--- config.mk ---
export PLATFORM = ihp-sg13g2
export DESIGN_NAME = idu_queue
export DESIGN_NICKNAME = d
export VERILOG_FILES = /design/src/rtl/idu_queue_pkg.sv /design/src/rtl/idu_queue_decode.sv /design/src/rtl/idu_queue.sv
export SDC_FILE = /design/constraint.sdc
export NUM_CORES = 1
export LEC_CHECK = 0
export BUFFER_PORTS_ARGS = -buffer_cell sg13g2_buf_2
export CAP_MARGIN = 25
export CORE_ASPECT_RATIO = 1.75
export CORE_MARGIN = 20
export CORE_UTILIZATION = 62
export CTS_CLUSTER_DIAMETER = 50
export CTS_CLUSTER_SIZE = 4
export DETAILED_ROUTE_END_ITERATION = 8
export HOLD_SLACK_MARGIN = 0.15
export PLACE_DENSITY_LB_ADDON = 0.12
export SETUP_SLACK_MARGIN = 0.2
export SLEW_MARGIN = 10
export SYNTH_ARGS = -nofsm -noshare
export SYNTH_HDL_FRONTEND = slang
export SYNTH_HIERARCHICAL = 1
export SYNTH_SLANG_ARGS = --single-unit
--- constraint.sdc ---
create_clock -name clock -period 2.9 [get_ports clock]
set_input_delay 0.58 -clock clock [delete_from_list [all_inputs] [get_ports clock]]
set_output_delay 0.58 -clock clock [all_outputs]
set_load 0.02 [all_outputs]
--- src/rtl/idu_queue_pkg.sv ---
// rtl/idu_queue_pkg.sv - shared opcode, funct and decoded-field constants for the decode stage
package idu_queue_pkg;

    localparam int REG_A_END     = 4;
    localparam int ALU_OP_END    = 3;
    localparam int COM_OP_END    = 2;
    localparam int INST_TYPE_END = 6;

    localparam logic [6:0] OP_LOAD     = 7'b0000011;
    localparam logic [6:0] OP_STORE    = 7'b0100011;
    localparam logic [6:0] OP_CALC_IMM = 7'b0010011;
    localparam logic [6:0] OP_CALC_REG = 7'b0110011;
    localparam logic [6:0] OP_LUI      = 7'b0110111;
    localparam logic [6:0] OP_AUIPC    = 7'b0010111;
    localparam logic [6:0] OP_JAL      = 7'b1101111;
    localparam logic [6:0] OP_JALR     = 7'b1100111;
    localparam logic [6:0] OP_BRANCH   = 7'b1100011;
    localparam logic [6:0] OP_SYSTEM   = 7'b1110011;

    localparam logic [6:0] F7_ZERO   = 7'b0000000;
    localparam logic [6:0] F7_ALT    = 7'b0100000;
    localparam logic [6:0] F7_MULDIV = 7'b0000001;

    localparam logic [2:0] F3_ADD = 3'b000;
    localparam logic [2:0] F3_SLL = 3'b001;
    localparam logic [2:0] F3_SR  = 3'b101;

    localparam logic [ALU_OP_END:0] ALU_OP_ADD = 4'b0000;
    localparam logic [ALU_OP_END:0] ALU_OP_RHS = 4'b1111;
    localparam logic [COM_OP_END:0] COM_OP_ONE = 3'b010;

    // Instruction class; the low three inst_type bits carry class-specific detail.
    typedef enum logic [3:0] {
        INST_NONE   = 4'd0,
        INST_IMM    = 4'd1,
        INST_REG    = 4'd2,
        INST_LOAD   = 4'd3,
        INST_STORE  = 4'd4,
        INST_UPP    = 4'd5,
        INST_AUIPC  = 4'd6,
        INST_JUMP   = 4'd7,
        INST_JUMPR  = 4'd8,
        INST_BRANCH = 4'd9,
        INST_SYSTEM = 4'd10
    } inst_class_e;

endpackage

--- src/rtl/idu_queue_decode.sv ---
// rtl/idu_queue_decode.sv - combinational RV32I(+M) decoder
module idu_decode
    import idu_queue_pkg::*;
#(
    parameter int XLEN     = 32,
    parameter int ENABLE_M = 1
) (
    input  logic [31:0]            inst,
    output logic [REG_A_END:0]     rd,
    output logic [REG_A_END:0]     rs1,
    output logic [REG_A_END:0]     rs2,
    output logic [XLEN-1:0]        imm,
    output logic [ALU_OP_END:0]    alu_op,
    output logic [COM_OP_END:0]    com_op,
    output logic [3:0]             md_op,
    output logic [INST_TYPE_END:0] inst_type,
    output logic                   illegal
);

    logic [6:0]      opcode;
    logic [2:0]      funct3;
    logic [6:0]      funct7;
    logic [XLEN-1:0] imm_i;
    logic [XLEN-1:0] imm_s;
    logic [XLEN-1:0] imm_b;
    logic [XLEN-1:0] imm_u;
    logic [XLEN-1:0] imm_j;
    logic            bad;

    assign opcode = inst[6:0];
    assign funct3 = inst[14:12];
    assign funct7 = inst[31:25];
    assign rd     = inst[11:7];
    assign rs1    = inst[19:15];
    assign rs2    = inst[24:20];

    // Signed casts widen from inst bit 31 to XLEN.
    assign imm_i = XLEN'($signed(inst[31:20]));
    assign imm_s = XLEN'($signed({inst[31:25], inst[11:7]}));
    assign imm_b = XLEN'($signed({inst[31], inst[7], inst[30:25], inst[11:8], 1'b0}));
    assign imm_u = XLEN'($signed({inst[31:12], 12'b0}));
    assign imm_j = XLEN'($signed({inst[31], inst[19:12], inst[20], inst[30:21], 1'b0}));

    // Field decode; any illegal encoding collapses every field back to its default.
    always_comb begin
        bad       = 1'b0;
        imm       = '0;
        alu_op    = ALU_OP_ADD;
        com_op    = COM_OP_ONE;
        md_op     = 4'b0000;
        inst_type = '0;
        case (opcode)
            OP_CALC_IMM: begin
                imm       = imm_i;
                alu_op    = {inst[30] & (funct3 == F3_SR), funct3};
                inst_type = {INST_IMM, 3'b000};
                if (funct3 == F3_SLL && funct7 != F7_ZERO)
                    bad = 1'b1;
                if (funct3 == F3_SR && funct7 != F7_ZERO && funct7 != F7_ALT)
                    bad = 1'b1;
            end
            OP_CALC_REG: begin
                inst_type = {INST_REG, 3'b000};
                if (funct7 == F7_ZERO)
                    alu_op = {1'b0, funct3};
                else if (funct7 == F7_ALT && (funct3 == F3_ADD || funct3 == F3_SR))
                    alu_op = {1'b1, funct3};
                else if (funct7 == F7_MULDIV && ENABLE_M != 0)
                    md_op = {1'b1, funct3};
                else
                    bad = 1'b1;
            end
            OP_LOAD: begin
                imm       = imm_i;
                inst_type = {INST_LOAD, funct3};
            end
            OP_STORE: begin
                imm       = imm_s;
                inst_type = {INST_STORE, funct3};
            end
            OP_LUI: begin
                imm       = imm_u;
                alu_op    = ALU_OP_RHS;
                inst_type = {INST_UPP, 3'b000};
            end
            OP_AUIPC: begin
                imm       = imm_u;
                inst_type = {INST_AUIPC, 3'b000};
            end
            OP_JAL: begin
                imm       = imm_j;
                inst_type = {INST_JUMP, 3'b000};
            end
            OP_JALR: begin
                imm       = imm_i;
                inst_type = {INST_JUMPR, 3'b000};
            end
            OP_BRANCH: begin
                imm       = imm_b;
                com_op    = funct3;
                inst_type = {INST_BRANCH, 3'b000};
            end
            OP_SYSTEM: begin
                imm       = imm_i;
                alu_op    = {funct3[0], funct3[1], 2'b10};
                inst_type = {INST_SYSTEM, funct3[2], 1'b0, |funct3[1:0]};
            end
            default: bad = 1'b1;
        endcase
        if (inst[1:0] != 2'b11)
            bad = 1'b1;
        if (bad) begin
            imm       = '0;
            alu_op    = ALU_OP_ADD;
            com_op    = COM_OP_ONE;
            md_op     = 4'b0000;
            inst_type = '0;
        end
        illegal = bad;
    end

endmodule

--- src/rtl/idu_queue.sv ---
// rtl/idu_queue.sv - decode stage with a DEPTH-entry decoded-instruction queue
module idu_queue
    import idu_queue_pkg::*;
#(
    parameter int XLEN     = 32,
    parameter int DEPTH    = 2,
    parameter int ENABLE_M = 1
) (
    input  logic                   clock,
    input  logic                   reset,
    input  logic                   flush,
    input  logic                   in_valid,
    output logic                   in_ready,
    input  logic [31:0]            in_inst,
    input  logic [XLEN-1:0]        in_pc,
    output logic                   out_valid,
    input  logic                   out_ready,
    output logic [XLEN-1:0]        out_pc,
    output logic [REG_A_END:0]     rd,
    output logic [REG_A_END:0]     rs1,
    output logic [REG_A_END:0]     rs2,
    output logic [XLEN-1:0]        imm,
    output logic [ALU_OP_END:0]    alu_op,
    output logic [COM_OP_END:0]    com_op,
    output logic [3:0]             md_op,
    output logic [INST_TYPE_END:0] inst_type,
    output logic                   illegal
);

    localparam int PTR_W = (DEPTH > 1) ? $clog2(DEPTH) : 1;
    localparam int CNT_W = $clog2(DEPTH) + 1;
    localparam int REC_W = 2 * XLEN + 3 * (REG_A_END + 1) + (ALU_OP_END + 1)
                         + (COM_OP_END + 1) + 4 + (INST_TYPE_END + 1) + 1;

    logic [REG_A_END:0]     d_rd;
    logic [REG_A_END:0]     d_rs1;
    logic [REG_A_END:0]     d_rs2;
    logic [XLEN-1:0]        d_imm;
    logic [ALU_OP_END:0]    d_alu_op;
    logic [COM_OP_END:0]    d_com_op;
    logic [3:0]             d_md_op;
    logic [INST_TYPE_END:0] d_inst_type;
    logic                   d_illegal;

    logic [REC_W-1:0] mem [DEPTH];
    logic [REC_W-1:0] in_rec;
    logic [REC_W-1:0] head;
    logic [PTR_W-1:0] wr_ptr;
    logic [PTR_W-1:0] rd_ptr;
    logic [CNT_W-1:0] count;
    logic             push;
    logic             pop;

    idu_decode #(
        .XLEN     (XLEN),
        .ENABLE_M (ENABLE_M)
    ) u_decode (
        .inst      (in_inst),
        .rd        (d_rd),
        .rs1       (d_rs1),
        .rs2       (d_rs2),
        .imm       (d_imm),
        .alu_op    (d_alu_op),
        .com_op    (d_com_op),
        .md_op     (d_md_op),
        .inst_type (d_inst_type),
        .illegal   (d_illegal)
    );

    function automatic logic [PTR_W-1:0] ptr_next(input logic [PTR_W-1:0] p);
        return (p == PTR_W'(DEPTH - 1)) ? '0 : p + 1'b1;
    endfunction

    assign in_ready  = (count != CNT_W'(DEPTH));
    assign out_valid = (count != '0);
    assign push      = in_valid & in_ready & ~flush;
    assign pop       = out_valid & out_ready;

    assign in_rec = {in_pc, d_rd, d_rs1, d_rs2, d_imm, d_alu_op, d_com_op,
                     d_md_op, d_inst_type, d_illegal};
    assign head   = out_valid ? mem[rd_ptr] : '0;
    assign {out_pc, rd, rs1, rs2, imm, alu_op, com_op, md_op, inst_type, illegal} = head;

    // Pointer and occupancy bookkeeping; reset and flush both empty the queue.
    always_ff @(posedge clock) begin
        if (reset || flush) begin
            wr_ptr <= '0;
            rd_ptr <= '0;
            count  <= '0;
        end else begin
            if (push)
                wr_ptr <= ptr_next(wr_ptr);
            if (pop)
                rd_ptr <= ptr_next(rd_ptr);
            case ({push, pop})
                2'b10:   count <= count + 1'b1;
                2'b01:   count <= count - 1'b1;
                default: count <= count;
            endcase
        end
    end

    // Decoded record storage; contents are don't-care until counted valid.
    always_ff @(posedge clock) begin
        if (push)
            mem[wr_ptr] <= in_rec;
    end

endmodule

==> summary.md <==
| Metric | Value |
|---|---|
| Outcome | `finished, final reports clean` |
| Cts hold-fix bufs | `0` |
| IO Pins | `169` |
| WL final | `39990 um` |
| Initial DRT Pass Iterations | `5` |
| DP Area | `21800 um^2` |
| Antenna cell count | `0` |
| CP top delay family | `buffers and inverters` |
| Initial antenna violation count | `0` |
| Root buf cell | `buf_8` |
| Crit Path Max Fanout | `8` |
| Global-route wire length before repair | `60730 um` |
| Combinational share of power | `6.4%` |
| Power density over the cells | `364.2 nW/um^2` |
| CP Class | `flip-flop to output pin` |
| Post-synth top area share | `51.92%` |
| Inserted Clock Buffers | `60` |
| Relative slew slack | `68.72%` |
| Area growth from synthesis to layout | `29.51%` |
| Worst skew pair latency | `0.32 ns` |
| Starting Density | `63.35%` |
| Sw Pwr | `1481 uW` |
| Via-to-Cell Ratio | `5.746` |
| Avg Cell Area, Syn | `19.04 um^2` |
| Pwr Total | `8945 uW` |
| Crit-path cells | `nor2_1 -> buf_2 -> buf_2 -> buf_2 -> a21oi_1 -> buf_2` |
| Seq cells post-synth | `201` |
| Synth area leader | `dfrbpq_1` |
| Final Hold Fails | `0` |
| Max layer used | `Metal5` |
| Peak supply drop | `11.05 mV` |
| Sequential share of the synthesized area | `51.92%` |
| NumNets Final | `1518` |
| Filler instances | `1109` |
| Gate Count Post-Synth | `996` |
| Setup TNS | `0 ns` |
| # rows | `60` |
| CTS tree | `built` |
| Largest net degree at the start of global routing | `9` |
| Worst path arrival time | `1.70 ns` |
| Switching part of the total | `16.56%` |
| DRC Markers | `0` |
| PostCTS Resize Cnt | `0` |
| CTS clk-pin slew, worst paths | `0.02 ns` |
| P_leak | `0.5362 uW` |
| Routed WL per cell | `27.51 um` |
| Buf/Inv on CP | `4` |
| Pint | `7463 uW` |
| Critical Path End Type | `output pin` |
| Synth area leaders | `dfrbpq_1, mux2_1, a21oi_1` |
| Detailed placer's ending HPWL | `30010 um` |
| Max-cap viol count | `0` |
| Slew @ Worst Pin | `0.7843 ns` |
| CTS Sinks | `201` |
| Post-Layout Inst Area | `24560 um^2` |
| Die width | `172.2 um` |
| Share of cells above drive strength 1 | `18.50%` |
| DRT Metal2 WL | `21730 um` |
| Die height | `271.4 um` |
| Worst path required time | `2.32 ns` |
| Fin Clk Skew | `0.01391 ns` |
| Clock power share | `45.8%` |
| Worst path slowest cell | `nor2_1` |
| Die area | `46730 um^2` |
| DRT iter0 DRCs | `571` |
| Antenna viol nets, final | `0` |
| HP Class | `flip-flop to flip-flop` |
| Metal4 WL | `2232 um` |
| Netlist cell types | `35` |
| Worst path max stage delay | `0.40 ns` |
| N_taps | `0` |
| Fin crit share | `78.79%` |
| Gr usage total | `11.41%` |
| Via count | `8354` |
| Setup violations, final | `0` |
| Vias in the first global route | `8423` |
| Metal3 wire length | `16020 um` |
| Max-fanout violation count | `0` |
| Critical Path Source Type | `flip-flop` |
| Cell area after synthesis | `18970 um^2` |
| Post CTS Setup Buffer Count | `0` |
| Unrepaired setup endpoints after global routing | `false` |
| Crit-path most repeated cell | `buf_2` |
| Buffers on Ports | `168` |
| Grt ovf | `0` |
| Sequential Power Share | `47.8%` |
| Top_reg_cell synth | `dfrbpq_1` |
| Yosys warning count | `4` |
| Tmin final | `2.285 ns` |
| F_max | `0.4377 GHz` |
| Core ar. | `29940 um^2` |
| RD Place Congestion | `0.5312` |
| Clock buffer depth | `3` |
| Htree depth | `3` |
| Count of pins over their slew limit | `0` |
[power by group through the flow]
| stage | Sequential [uW] | Combinational (uW) | Clock [uW] |
|---|---|---|---|
| global placement | 4290 | 536 | 0 |
| detailed placement | 4300 | 550 | 0 |
| floorplan | 4260 | 416 | 0 |
| global route | 4300 | 622 | 4220 |
| CTS | 4280 | 565 | 4110 |
| finish | 4280 | 571 | 4100 |
[logic make-up (layout without fill, tap and decap cells)]
logic type / count (synthesis) / after routing / synth area share (%)
AO/OA/AOI/OAI: 166 / 166 / 8.092
XOR/XNOR: 2 / 2 / 0.1531
AND/OR/NAND/NOR: 326 / 326 / 14.74
flip-flops: 201 / 201 / 51.92
other: 1 / 201 / 0.03827
multiplexers: 200 / 200 / 19.13
buffers and inverters: 100 / 358 / 5.922
[per-layer routing]
layer | vias to the layer above | track usage (%)
Metal5 | - | 0
Metal4 | 4 | 0.8531
Metal3 | 304 | 15.91
Metal2 | 3758 | 30.41
Metal1 | 4288 | -
[through the flow]
stage / std cells / hold WS, ns / worst slack, ns / util [%]
3_3_place_gp: 1387 / 0.3083 / 0.6525 / 72.81
4_1_cts: 1454 / 0.3161 / 0.5284 / 82.05
3_5_place_dp: 1387 / 0.3097 / 0.5988 / 72.81
5_1_grt: 1454 / 0.3203 / 0.4078 / 82.05
6_report: 1454 / 0.3132 / 0.6151 / 82.05
2_1_floorplan: 1196 / 0.2991 / 1.265 / -
[layout make-up]
cell class	count	area [um^2]	share of cell area, %
tie cells	201	1459	5.939
clock inverters	2	12.70	0.05171
multi-input cells	694	7989	32.52
inverters	11	63.50	0.2585
clock buffers	65	2752	11.21
flip-flops and latches	201	9847	40.09
repair buffers	280	2440	9.935
[registers in the layout, summed over array words and instances (netlist names), named ones only]
name and flops:
mem 196, rd_ptr 1, wr_ptr 1, count 2
[path summary, 6_finish.rpt]
| path | endpoint | startpoint | slack, ns | cells past startpoint |
|---|---|---|---|---|
| setup reg to reg | mem[0][52]$_DFFE_PP_ | count[1]$_SDFFE_PP0P_ | 1.19 | 5 |
| hold / removal | mem[0][54]$_DFFE_PP_ | mem[0][54]$_DFFE_PP_ | 0.31 | 1 |
| setup / recovery | out_pc[13] | count[0]$_SDFFE_PP0P_ | 0.62 | 6 |
| hold reg to reg | mem[0][54]$_DFFE_PP_ | mem[0][54]$_DFFE_PP_ | 0.31 | 1 |
[synth_stat cells (3+ instances only)]
library cell / count
dfrbpq_1: 201
mux2_1: 200
a21oi_1: 137
nand2_1: 136
nand2b_1: 105
buf_1: 52
nor2_1: 21
o21ai_1: 19
buf_4: 17
nand3_1: 12
buf_8: 10
inv_1: 9
and2_1: 8
buf_2: 7
nand4_1: 7
nor3_1: 7
or2_1: 6
a22oi_1: 5
a21o_1: 4
and3_1: 3
buf_16: 3
nand3b_1: 3
nor3_2: 3
nor4_1: 3
[layout by cell type, fill, tap and decap left out, types with 3 or more instances in the layout]
cell type,Yosys,routed
a21oi_1,137,137
inv_2,2,3
nor3_1,7,7
nand3b_1,3,3
or2_1,6,6
o21ai_1,19,19
inv_1,9,10
nor2_1,21,21
a21o_1,4,4
and2_1,8,8
and3_1,3,3
nor3_2,3,3
a22oi_1,5,5
buf_4,17,3
nand4_1,7,7
buf_16,3,56
nor4_1,3,3
dfrbpq_1,201,201
nand2b_1,105,105
buf_2,7,186
nand2_1,136,136
nand3_1,12,12
mux2_1,200,200
tiehi,1,201
buf_8,10,12
buf_1,52,88
No activity file was read; power rests on OpenSTA's default activity.
